## src/rtl/dblbuf_arb_pkg.sv

```systemverilog
// Shared types and constants for the round-robin double-buffer arbiter.
package dblbuf_arb_pkg;

    localparam int N_DEF = 4;
    localparam int W_DEF = 32;
    localparam int DEPTH = 2;

    // Types for the default configuration; parameterised instances build their own.
    typedef logic [$clog2(N_DEF)-1:0] id_t;

    typedef struct packed {
        logic [W_DEF-1:0] data;
        id_t              id;
    } entry_t;

    typedef logic [$clog2(DEPTH+1)-1:0] cnt_t;

endpackage

```

## src/rtl/dblbuf_arb_rr.sv

```systemverilog
// Rotating-priority pick: first set candidate at or above ptr, wrapping N-1 -> 0.
module dblbuf_arb_rr #(
    parameter int N   = 4,
    parameter int IDW = $clog2(N)
) (
    input  logic [N-1:0]   cand,
    input  logic [IDW-1:0] ptr,
    output logic           found,
    output logic [IDW-1:0] winner
);

    localparam int IDW1 = IDW + 1;
    localparam logic [IDW:0] N_W = IDW1'(N);

    logic [IDW:0]   sum;
    logic [IDW-1:0] idx;

    // NOTE: every output gets a default before the loop so no latch is inferred.
    always_comb begin
        found  = 1'b0;
        winner = '0;
        sum    = '0;
        idx    = '0;
        for (int k = 0; k < N; k++) begin
            sum = {1'b0, ptr} + IDW1'(k);
            if (sum >= N_W) sum = sum - N_W;
            idx = sum[IDW-1:0];
            if (!found && cand[idx]) begin
                found  = 1'b1;
                winner = idx;
            end
        end
    end

endmodule

```

## src/rtl/dblbuf_arb.sv

```systemverilog
// N-way round-robin arbiter feeding a shared 2-entry buffer with a single valid/accept output.
module dblbuf_arb
    import dblbuf_arb_pkg::*;
#(
    parameter int N = 4,
    parameter int W = 32
) (
    input  logic                 clk,
    input  logic                 rst_n,
    input  logic [N-1:0]         A__in_vld_r,
    input  logic [N*W-1:0]       A__in_w,
    output logic [N-1:0]         A__in_accept_r,
    input  logic                 B__out_accept_r,
    output logic                 B__out_vld_r,
    output logic [W-1:0]         B__out_r,
    output logic [$clog2(N)-1:0] B__out_id_r,
    input  logic                 stall_req
);

    localparam int IDW = $clog2(N);

    typedef struct packed {
        logic [W-1:0]   data;
        logic [IDW-1:0] id;
    } slot_t;

    slot_t          ent0_q, ent0_d, ent1_q, ent1_d, push_slot;
    cnt_t           cnt_q, cnt_d, cnt_pop;
    logic [IDW-1:0] ptr_q, ptr_d, winner;
    logic [N-1:0]   acc_q, acc_d, xfer, cand;
    logic           push, pop, found, credit, grant;

    assign xfer = acc_q & A__in_vld_r;
    assign push = |xfer;
    assign pop  = (cnt_q != '0) & B__out_accept_r;

    always_comb begin
        push_slot = '0;
        for (int i = 0; i < N; i++) begin
            if (acc_q[i]) begin
                push_slot.data = A__in_w[i*W +: W];
                push_slot.id   = IDW'(i);
            end
        end
    end

    // Pop shifts entry 1 down first, so a simultaneous push lands at the new tail.
    always_comb begin
        ent0_d  = ent0_q;
        ent1_d  = ent1_q;
        cnt_pop = cnt_q;
        if (pop) begin
            ent0_d  = ent1_q;
            cnt_pop = cnt_q - cnt_t'(1);
        end
        if (push) begin
            if (cnt_pop == '0) ent0_d = push_slot;
            else               ent1_d = push_slot;
        end
        cnt_d = cnt_pop + cnt_t'(push);
    end

    // The transferring requester's vld still describes the word just taken, so mask it.
    assign cand = A__in_vld_r & ~xfer;

    dblbuf_arb_rr #(.N(N), .IDW(IDW)) u_rr (
        .cand   (cand),
        .ptr    (ptr_q),
        .found  (found),
        .winner (winner)
    );

    assign credit = (cnt_d < cnt_t'(DEPTH)) & ~stall_req;
    assign grant  = found & credit;

    always_comb begin
        acc_d = '0;
        ptr_d = ptr_q;
        if (grant) begin
            acc_d[winner] = 1'b1;
            ptr_d         = (winner == IDW'(N-1)) ? '0 : winner + IDW'(1);
        end
    end

    // NOTE: state updates use non-blocking assignments so all flops see pre-edge values.
    // NOTE: the two buffer entries are reset too; they are flops, not a RAM macro.
    always_ff @(posedge clk or negedge rst_n) begin
        if (!rst_n) begin
            ent0_q <= '0;
            ent1_q <= '0;
            cnt_q  <= '0;
            ptr_q  <= '0;
            acc_q  <= '0;
        end else begin
            ent0_q <= ent0_d;
            ent1_q <= ent1_d;
            cnt_q  <= cnt_d;
            ptr_q  <= ptr_d;
            acc_q  <= acc_d;
        end
    end

    assign A__in_accept_r = acc_q;
    assign B__out_vld_r   = (cnt_q != '0);
    assign B__out_r       = ent0_q.data;
    assign B__out_id_r    = ent0_q.id;

    a_accept_onehot: assert property (@(posedge clk) disable iff (!rst_n)
        $onehot0(acc_q));
    a_cnt_bound: assert property (@(posedge clk) disable iff (!rst_n)
        cnt_q <= cnt_t'(DEPTH));
    a_no_overflow: assert property (@(posedge clk) disable iff (!rst_n)
        !(push && cnt_q == cnt_t'(DEPTH) && !pop));

    for (genvar gi = 0; gi < N; gi++) begin : g_stable
        a_req_stable: assert property (@(posedge clk) disable iff (!rst_n)
            (A__in_vld_r[gi] && !acc_q[gi]) |=>
            (A__in_vld_r[gi] && $stable(A__in_w[gi*W +: W])));
    end

endmodule

```

## config.mk

```make
export PLATFORM = asap7
export DESIGN_NAME = dblbuf_arb
export DESIGN_NICKNAME = d
export VERILOG_FILES = /design/src/rtl/dblbuf_arb_pkg.sv /design/src/rtl/dblbuf_arb_rr.sv /design/src/rtl/dblbuf_arb.sv
export SDC_FILE = /design/constraint.sdc
export NUM_CORES = 1
export LEC_CHECK = 0
export BUFFER_PORTS_ARGS = -buffer_cell BUFx4_ASAP7_75t_R
export CELL_PAD_IN_SITES_DETAIL_PLACEMENT = 1
export CELL_PAD_IN_SITES_GLOBAL_PLACEMENT = 2
export CORE_UTILIZATION = 36
export CORNER = BC
export DETAILED_ROUTE_END_ITERATION = 7
export PLACE_DENSITY_LB_ADDON = 0.3
export SLEW_MARGIN = 10
export SYNTH_ARGS = -nofsm -noshare
export SYNTH_HDL_FRONTEND = slang
export SYNTH_SLANG_ARGS = --single-unit
```

## constraint.sdc

```tcl
# times in ps, capacitances in fF
create_clock -name clk -period 550 [get_ports clk]
set_clock_uncertainty 10 [all_clocks]
set_input_delay 110 -clock clk [delete_from_list [all_inputs] [get_ports clk]]
set_output_delay 110 -clock clk [all_outputs]
set_load 1 [all_outputs]
```

==> results of run 1 <==
==> registers in the layout, summed over array words and instances (netlist names) <==
signal and cells:
B__out_id_r 2, ent1_q 34, ptr_q 2, cnt_q 2
A__in_accept_r 4, B__out_r 32
==> final cells by class <==
cell class | instances | area (µm²) | share of cell area [%]
clock buffer | 10 | 1.09 | 1.19
clock inverter | 6 | 0.467 | 0.507
inverter | 42 | 1.95 | 2.12
multi-input combinational | 313 | 34.9 | 37.9
sequential | 76 | 28.8 | 31.3
tap | 102 | 2.97 | 3.23
tie | 76 | 3.32 | 3.61
timing repair buffer | 177 | 18.5 | 20.1
==> Yosys cell counts (all sizes together) <==
master	n	area [µm²]
OR3	1	0.0875
NOR3	2	0.452
BUF	39	3.89
OAI21	2	0.233
AO31	1	0.233
AOI221	2	0.408
AOI21	1	0.117
AO21	69	6.33
AOI22	1	0.146
OR2	3	0.350
OA21	68	6.94
AO32	1	0.117
DFFASRHQN	76	28.8
TIEHI	1	0.0437
AND3	3	0.262
INV	42	1.95
AO22	2	0.277
AND4	2	0.204
AND2	38	3.32
NOR2	4	0.350
NAND2	44	3.91
OA31	1	0.219
AO221	33	4.81
AOI211	34	5.95
XNOR2	1	0.160
==> path summary, 6_finish.rpt <==
check,to
worst max-delay path,ent1_q[33]$_DFFE_PN0P_
worst min-delay path,ent1_q[30]$_DFFE_PN0P_
worst max register to register,ent1_q[33]$_DFFE_PN0P_
worst min register to register,ent1_q[30]$_DFFE_PN0P_
max in group asynchronous,B__out_r[4]$_DFF_PN0_
min in group asynchronous,ent1_q[3]$_DFFE_PN0P_
==> per-stage QoR <==
stage | std cells | utilization, %
after detailed placement | 784 | 47.2
final | 802 | 48.3
after CTS | 800 | 48.0
after global routing | 802 | 48.3
after global placement | 784 | 47.2
after floorplan | 546 | -
==> worst min-delay path, stage by stage, from the launching register on <==
cell and delay (ps):
DFFASRHQNx1 45, NAND2x1 7, OA21x2 12
==> power breakdown <==
| group | total [mW] | internal, mW | switching (mW) |
|---|---|---|---|
| combinational | 0.812 | 0.475 | 0.337 |
| sequential | 0.443 | 0.365 | 0.0775 |
| clock | 0.133 | 0.0534 | 0.0792 |
| total | 1.39 | 0.894 | 0.494 |
==> routing by layer <==
metal  vias to the layer above  wire length [µm]  share of wire [%]
M1                        2041                 -                  -
M2                        3064               670                 37
M3                         344               909                 50
M4                         111               154                8.4
M5                           0                97                5.3
M6                           0                 0                  0
M7                           -                 0                  0
==> cells by family after synthesis <==
family / Yosys count
flip-flops: 76
AO/OA/AOI/OAI: 215
buffers and inverters: 81
XOR/XNOR: 1
other: 1
AND/OR/NAND/NOR: 97
==> impl_results.md, run 1 <==
* Status: finished, final reports clean
* CP arrival at slightly below 400 ps
* Min Hold Slack at about 40 ps
* Post-CTS Hold Buffers at 0
* Area of the mapped netlist at between 60 and 70 µm²
* # port buffers at 174
* Unique cell type count in the Yosys netlist at 36
* Via count at 5,560
* IO Count at 175
* Wirelength, routed at around 1.8 mm
* Simple-gate share of the synthesized area at 12.8%
* Worst slew pin tran at 256 ps
* Slowest-stage cell, CP: NAND2x2
* Largest family of logic cells by synthesized area: compound AO/OA/AOI/OAI gates
* Fmax at approximately 2.7 GHz
* #FFs+latches synth at 76
* GR Util M3 at 18.1%
* Xor and xnor area share after synthesis at less than 1%
* Die ar. at between 200 and 300 µm²
* Gpl congestion at around 0.54
* Largest net degree at the start of global routing at between 70 and 80
* Vias per std cell at ~6.9
* CP delay by family, top: simple AND/OR/NAND/NOR gates
* Final Total Pwr at about 1.4 mW
* Fin crit period at roughly 370 ps
* Clk sinks at 76
* Syn_area_per_cell at 0.148 µm²
* Lkg Pwr at about 47 nW
* M4 Use GR at 2.76%
* Grt M2 use at about a fifth
* Aggregate global routing overflow at 0
* Post-synthesis compound-gate area fraction at about 37%
* Avg WL per Cell at roughly 2.3 µm
* First-pass GRT wire length at 2.83 mm
* Crit. Startpoint: A__in_accept_r[3]$_DFF_PN0_
* Antenna Nets Post-Route at 0
* Max clock buf depth at 2
* Initial DRC Count at 127
* Row count at slightly above 50
* Synthesized instance count at approximately 470
* Layout filler cell count at between 1,000 and 1,500
* Most frequent cells in the layout: BUFx4 (183), DFFASRHQNx1 (76), TIEHIx1 (76), OA21x2 (68), AO21x1 (49)
* Reg clk slew, reported paths at ~19 ps
* Post-Route Setup TNS at 0 ps
* Commonest non-fill, non-tap cell in the layout: BUFx4
* Hold WC Path Type: reg -> reg
* Diode count at 0
* Hold path startpoint: ent1_q[30]$_DFFE_PN0P_
* CTS tree: done
* CORE AREA at 190 µm²
* P per Cell Area at between 15,000 and 20,000 mW/mm²
* Number of global-route vias before repair at 5,578
* Skew-Pair Late Insertion Delay at about 48 ps
* Chip Width at about 16 µm
* CTS root buf: BUFx4
* Worst Reg-to-Reg Cells at 6
* Detail Placement HPWL at 1.27 mm
* Hold Path Depth at 2
* P&R area growth vs syn at 32.2%
* Max_slew headroom at 19.9%
* R2R Setup Slk at around 180 ps
* Fin. max-slew vios at 0
* RSZ-0062 raised after global routing: no
* CP cell instances: BUFx3 -> INVx4 -> AO22x2 -> OR2x6 -> NAND2x2 -> OA21x2
* CP Class: reg -> reg
* Startpoint of the worst-slack reg-to-reg timing path: A__in_accept_r[3]$_DFF_PN0_
* CTS buffer count at 9
* Post-route cell area at just over 90 µm²
* Post-CTS Resized at 0
* 1st-pass router iterations at 6
* WP buf/inv at 2
* Peak supply drop at 2.78 mV
* Fin. Hold Viols at 0
* Levels on crit path at 6
* CTS H-tree lvls at 3
* Fraction of layout cells with a size suffix above 1 at ~48%
* Placed cell area at ~90 µm²
* Setup violators final at 0
* Fin crit share at roughly two thirds
* GRT busiest layer: M2
* Die Ht at 15.9 µm
* Worst Setup End Kind: flop
* Final Worst Setup Slack at around 180 ps
* Critical Path Source Type: flop
* Starting Density at between 30% and 40%
* GRT Overall Usage at around 9%
* Post-CTS setup buffer count at 0
* Setup WS pre-CTS at ~190 ps
* Adder-Cell Fraction of Synth Area at 0%
* NumNets Final at ~830
* DRC violations left at 0
* Ys Warns at 1
* Critical Path RT at ~570 ps
* Register area share after synthesis at around 41%
* Max cap viols at 0
* Worst stage delay on the critical path at 80 ps
* CP max FO at 68
No activity file was read; power rests on OpenSTA's default activity.
==> inputs of run 2 (changes only) <==
--- a/config.mk
+++ b/config.mk
@@ -8,7 +8,7 @@
 export BUFFER_PORTS_ARGS = -buffer_cell BUFx4_ASAP7_75t_R
 export CELL_PAD_IN_SITES_DETAIL_PLACEMENT = 1
 export CELL_PAD_IN_SITES_GLOBAL_PLACEMENT = 2
-export CORE_UTILIZATION = 36
+export CORE_UTILIZATION = 30
 export CORNER = BC
 export DETAILED_ROUTE_END_ITERATION = 7
 export PLACE_DENSITY_LB_ADDON = 0.3
==> constraint.sdc (replaced) <==
# times in ps, capacitances in fF
create_clock -name clk -period 310 [get_ports clk]
set_clock_uncertainty 10 [all_clocks]
set_input_delay 62 -clock clk [delete_from_list [all_inputs] [get_ports clk]]
set_output_delay 62 -clock clk [all_outputs]
set_load 1 [all_outputs]
==> impl_results.md, run 2 (synthesis results as in run 1) <==
* Fin util at 40.7% (was 48.3%)
* Post-Route Setup TNS at 0 ps (unchanged)
* Via count at 5,543 (was 5,560)
* CP arrival at 193 ps (was 392 ps)
* Diode count at 0 (unchanged)
* P&R area growth vs syn at 34.2% (was 32.2%)
* CP max FO at 33 (was 68)
* Chip Width at 17.2 µm (was 15.9 µm)
* CTS buffer count at 9 (unchanged)
* First-pass GRT wire length at 3.03 mm (was 2.83 mm)
* Post-CTS setup buffer count at 0 (unchanged)
* Antenna Nets Post-Route at 0 (unchanged)
* CORE AREA at 229 µm² (was 190 µm²)
* Critical Path RT at 238 ps (was 574 ps)
* RSZ-0062 raised after global routing: no (unchanged)
* Fraction of layout cells with a size suffix above 1 at 48.2% (was 47.6%)
* Setup violators final at 0 (unchanged)
* Levels on crit path at 3 (was 6)
* Max FFs per register at 34 (unchanged)
* Lkg Pwr at 48.1 nW (was 46.8 nW)
* Post-CTS Hold Buffers at 0 (unchanged)
* Die Ht at 17.2 µm (was 15.9 µm)
* Fin crit share at between 80% and 90%
* CP Class: reg -> out (was reg -> reg)
* Critical Path Source Type: flop (unchanged)
* Fmax at about 3.8 GHz
* CP cell instances: INVx3 -> BUFx3 -> BUFx4 (was BUFx3 -> INVx4 -> AO22x2 -> OR2x6 -> NAND2x2 -> OA21x2)
* GRT Overall Usage at 7.92% (was 8.86%)
* Reg with most FFs: ent1_q (unchanged)
* Post-CTS Resized at 0 (unchanged)
* Detail Placement HPWL at 1.40 mm (was 1.27 mm)
* Vias per std cell at 6.75 (was 6.93)
* Worst R2R End: B__out_r[25]$_DFF_PN0_ (was ent1_q[33]$_DFFE_PN0P_)
* Startpoint of the worst-slack reg-to-reg timing path: A__in_accept_r[1]$_DFF_PN0_ (was A__in_accept_r[3]$_DFF_PN0_)
* Peak supply drop at 4.77 mV (was 2.78 mV)
* R2R Setup Slk at 58 ps (was 182 ps)
* Max cap viols at 0 (unchanged)
* Aggregate global routing overflow at 0 (unchanged)
* Row count at 56 (was 51)
* Number of global-route vias before repair at 5,842 (was 5,578)
* Commonest non-fill, non-tap cell in the layout: BUFx4 (unchanged)
* Worst Reg-to-Reg Cells at 7 (was 6)
* 1st-pass router iterations at 5 (was 6)
* Status: finished, final reports clean (unchanged)
* P per Cell Area at 26,800 mW/mm² (was 15,100 mW/mm²)
* WP buf/inv at 3 (was 2)
* Max_slew headroom at 47.8% (was 19.9%)
* CTS H-tree lvls at 3 (unchanged)
* Hold WC Path Type: in -> async (was reg -> reg)
* CP delay by family, top: buffers and inverters (was simple AND/OR/NAND/NOR gates)
* Worst slew pin tran at 167 ps (was 256 ps)
* Clk sinks at 76 (unchanged)
* Fin. max-slew vios at 0 (unchanged)
* Final Total Pwr at 2.50 mW (was 1.39 mW)
* # port buffers at 174 (unchanged)
* Starting Density at 30.3% (was 36.6%)
* CTS root buf: BUFx4 (unchanged)
* Fin crit period at between 200 and 300 ps
* CTS tree: done (unchanged)
* Skew-Pair Late Insertion Delay at 47 ps (was 48 ps)
* Fin. Hold Viols at 0 (unchanged)
* Wirelength, routed at 1.92 mm (was 1.83 mm)
* Slowest-stage cell, CP: DFFASRHQNx1 (was NAND2x2)
* Avg WL per Cell at 2.33 µm (was 2.28 µm)
* Initial DRC Count at 152 (was 127)
* Worst stage delay on the critical path at 65 ps (was 80 ps)
* Worst Setup End Kind: output pin (was flop)
* Most frequent cells in the layout: BUFx4 (183), DFFASRHQNx1 (76), TIEHIx1 (76), OA21x2 (68), AO21x1 (49) (unchanged)
* Die ar. at 297 µm² (was 253 µm²)
* Gpl congestion at 0.534 (was 0.541)
* Max clock buf depth at 2 (unchanged)
* Reg clk slew, reported paths at 17 ps (was 19 ps)
* NumNets Final at 841 (was 831)
* Largest net degree at the start of global routing at 77 (unchanged)
* IO Count at 175 (unchanged)
* DRC violations left at 0 (unchanged)
* Layout filler cell count at 1,377 (was 1,264)
run 2: per-stage QoR:
stage / cells / area, µm² / worst slack, ps / hold WS (ps)
detailed placement: 806 / 91.5 / 49.5 / 39.1
floorplan: 546 / 72.9 / 94.7 / 35.1
global placement: 806 / 91.5 / 52.9 / 39.3
CTS: 821 / 93.4 / 42.0 / 29.2
finish: 821 / 93.4 / 45.4 / 24.2
global route: 821 / 93.4 / 35.8 / 22.3
run 2: where the power goes:
group / internal (mW) / switching, mW
clock network: 0.149 / 0.123
logic: 0.839 / 0.602
registers: 0.649 / 0.142
run 2: cell type report:
type | instances | area (µm²) | share of cell area (%)
Tap cell | 112 | 3.27 | 3.50
Timing Repair Buffer | 187 | 19.2 | 20.6
Inverter | 42 | 1.95 | 2.09
Clock buffer | 15 | 1.88 | 2.01
Sequential cell | 76 | 28.8 | 30.9
Multi-Input combinational cell | 313 | 34.9 | 37.4
Tie cell | 76 | 3.32 | 3.56
run 2: per-layer routing:
metal  vias up  routed length, µm  track usage (%)
M6           0                  0                0
M3         295                938             16.0
M5           0                108             3.29
M7           -                  0                0
M4         119                132             2.38
M2        3069                736             17.1
M1        2060                  -                -
run 2: how the worst max path moves through the flow:
stage                                        end                   startpoint  slack [ps]
final                          A__in_accept_r[2]  A__in_accept_r[2]$_DFF_PN0_          45
after global routing           A__in_accept_r[2]  A__in_accept_r[2]$_DFF_PN0_          36
after floorplan           B__out_r[24]$_DFF_PN0_  A__in_accept_r[1]$_DFF_PN0_          95
after detailed placement  B__out_r[25]$_DFF_PN0_               A__in_vld_r[0]          50
after global placement     B__out_r[8]$_DFF_PN0_               A__in_vld_r[0]          53
after CTS                      A__in_accept_r[2]  A__in_accept_r[2]$_DFF_PN0_          42
run 2: worst reg2reg max path: stages, from the launching register on:
cell and delay, ps:
DFFASRHQNx1 58, INVx3 14, AO22x1 29, OR2x6 23
AND3x2 47, BUFx3 36, AOI211x1 11, AO21x2 22
==> inputs of run 3 (changes only) <==
==> constraint.sdc (replaced) <==
# times in ps, capacitances in fF
create_clock -name clk -period 210 [get_ports clk]
set_clock_uncertainty 10 [all_clocks]
set_input_delay 42 -clock clk [delete_from_list [all_inputs] [get_ports clk]]
set_output_delay 42 -clock clk [all_outputs]
set_load 1 [all_outputs]
==> impl_results.md, run 3 (synthesis results as in run 1) <==
* CP Class: reg -> reg (was reg -> out)
* CTS tree: done (unchanged)
* First-pass GRT wire length at 3.04 mm (was 3.03 mm)
* P per Cell Area at 39,600 mW/mm² (was 26,800 mW/mm²)
* RSZ-0062 raised after global routing: yes (was no)
* Vias per std cell at 6.71 (was 6.75)
* Fmax at 4.72 GHz
* Status: finished, violations left (was finished, final reports clean)
* CTS H-tree lvls at 3 (unchanged)
* Min Hold Slack at 12.4 ps (was 24.2 ps)
* DRC violations left at 0 (unchanged)
* Initial DRC Count at 157 (was 152)
* Aggregate global routing overflow at 0 (unchanged)
* CP max FO at 9 (was 33)
* # port buffers at 174 (unchanged)
* Lkg Pwr at 55.5 nW (was 48.1 nW)
* Avg WL per Cell at 2.36 µm (was 2.33 µm)
* GRT Overall Usage at 8.04% (was 7.92%)
* Critical Path Source Type: flop (unchanged)
* Fin crit share at 101%
* Skew-Pair Late Insertion Delay at 49 ps (was 47 ps)
* Commonest non-fill, non-tap cell in the layout: BUFx4 (unchanged)
* Worst Setup End Kind: flop (was output pin)
* 1st-pass router iterations at 3 (was 5)
* Post-Route Setup TNS at -10.5 ps (was 0 ps)
* Fin crit period at about 210 ps
* Fraction of layout cells with a size suffix above 1 at 51.8% (was 48.2%)
* Clk sinks at 76 (unchanged)
* Antenna Nets Post-Route at 0 (unchanged)
* Largest net degree at the start of global routing at 35 (was 77)
* Max_slew headroom at 78.9% (was 47.8%)
* Max FFs per register at 34 (unchanged)
* Post-route cell area at 99.1 µm² (was 93.4 µm²)
* Fin util at 43.2% (was 40.7%)
* Diode count at 0 (unchanged)
* P&R area growth vs syn at 42.5% (was 34.2%)
* Reg clk slew, reported paths at 20 ps (was 17 ps)
* Detail Placement HPWL at 1.49 mm (was 1.40 mm)
* Die Ht at 17.2 µm (unchanged)
* Chip Width at 17.2 µm (unchanged)
* Critical Path RT at 235 ps (was 238 ps)
* Reg with most FFs: ent1_q (unchanged)
* Failing checks: negative setup slack
* CP arrival at 237 ps (was 193 ps)
* NumNets Final at 880 (was 841)
* IO Count at 175 (unchanged)
* CORE AREA at 229 µm² (unchanged)
* Max cap viols at 0 (unchanged)
* Row count at 56 (unchanged)
* Die ar. at 297 µm² (unchanged)
* Setup violators final at 17 (was 0)
* Hold WC Path Type: in -> async (unchanged)
* Fin. Hold Viols at 0 (unchanged)
* Most frequent cells in the layout: BUFx4 (183), DFFASRHQNx1 (76), TIEHIx1 (76), OA21x2 (68), AO21x1 (48) (was BUFx4 (183), DFFASRHQNx1 (76), TIEHIx1 (76), OA21x2 (68), AO21x1 (49))
* Via count at 5,777 (was 5,543)
* CTS root buf: BUFx4 (unchanged)
* Layout filler cell count at 1,425 (was 1,377)
* Worst slew pin tran at 67.5 ps (was 167 ps)
* CTS buffer count at 9 (unchanged)
* Wirelength, routed at 2.03 mm (was 1.92 mm)
* Final Worst Setup Slack at -1.87 ps (was 45.4 ps)
* Starting Density at 30.3% (unchanged)
* Gpl congestion at 0.554 (was 0.534)
* Peak supply drop at 8.19 mV (was 4.77 mV)
* Max clock buf depth at 2 (unchanged)
* Fin. max-slew vios at 0 (unchanged)
* Placed cell area at 93.7 µm² (was 91.5 µm²)
* Number of global-route vias before repair at 5,865 (was 5,842)
[run 3: layer usage]
metal	routed length, µm	track usage, %
M7	0	0
M6	0	0
M5	118	3.31
M4	158	2.67
M3	986	16.0
M2	767	17.3
[run 3: worst max-delay path: stages, from the launching register on]
cell         delay [ps]
DFFASRHQNx1          55
INVx3                11
AO22x2               22
OR2x6                22
AND3x4               29
BUFx12f              20
AOI211x1             11
AO21x2               14
[run 3: report_power, final]
group | leakage, nW | switching (mW) | internal, mW
Clock | 1.55 | 0.208 | 0.200
Combinational | 44.9 | 0.959 | 1.41
Sequential | 9.10 | 0.197 | 0.955
Total | 55.5 | 1.36 | 2.56
[run 3: worst paths after layout]
path | from | endpoint | slack, ps | cells after the start
worst max-delay path | A__in_accept_r[2]$_DFF_PN0_ | B__out_r[12]$_DFF_PN0_ | -2 | 7
worst min-delay path | rst_n | ent1_q[4]$_DFFE_PN0P_ | 12 | 3
worst max register to register | A__in_accept_r[2]$_DFF_PN0_ | B__out_r[12]$_DFF_PN0_ | -2 | 7
worst min register to register | ent1_q[2]$_DFFE_PN0P_ | ent1_q[2]$_DFFE_PN0P_ | 40 | 2
max in group asynchronous | rst_n | B__out_r[22]$_DFF_PN0_ | 120 | 4
min in group clk | A__in_w[0] | B__out_r[0]$_DFF_PN0_ | 16 | 3
[run 3: layout make-up]
cell class              count  area, µm²  area share [%]
multi-input cells         314       35.3            35.6
well taps                 112       3.27            3.30
inverters                  42       1.95            1.97
flip-flops and latches     76       28.8            29.1
clock inverters             4      0.350           0.353
repair buffers            225       24.5            24.8
tie cells                  76       3.32            3.35
clock buffers              12       1.56            1.57
[run 3: through the flow]
| step | worst slack, ps | total power, mW | instances |
|---|---|---|---|
| floorplan | -1.01 | 2.86 | 546 |
| global placement | 3.43 | 3.36 | 824 |
| detailed placement | 0.842 | 3.40 | 824 |
| CTS | -0.616 | 3.86 | 845 |
| global route | -5.67 | 4.08 | 861 |
| finish | -1.87 | 3.93 | 861 |
[run 3: what timing repair did]
action | in CTS | in global routing
hold endpoints to repair | 26 | 1
hold buffers | 1 | 1
endpoints found under the setup margin | 19 | 69
pin swaps | 2 | 19
resized for setup | 18 | 12
setup buffers | 3 | 10
gates cloned | 1 | 5
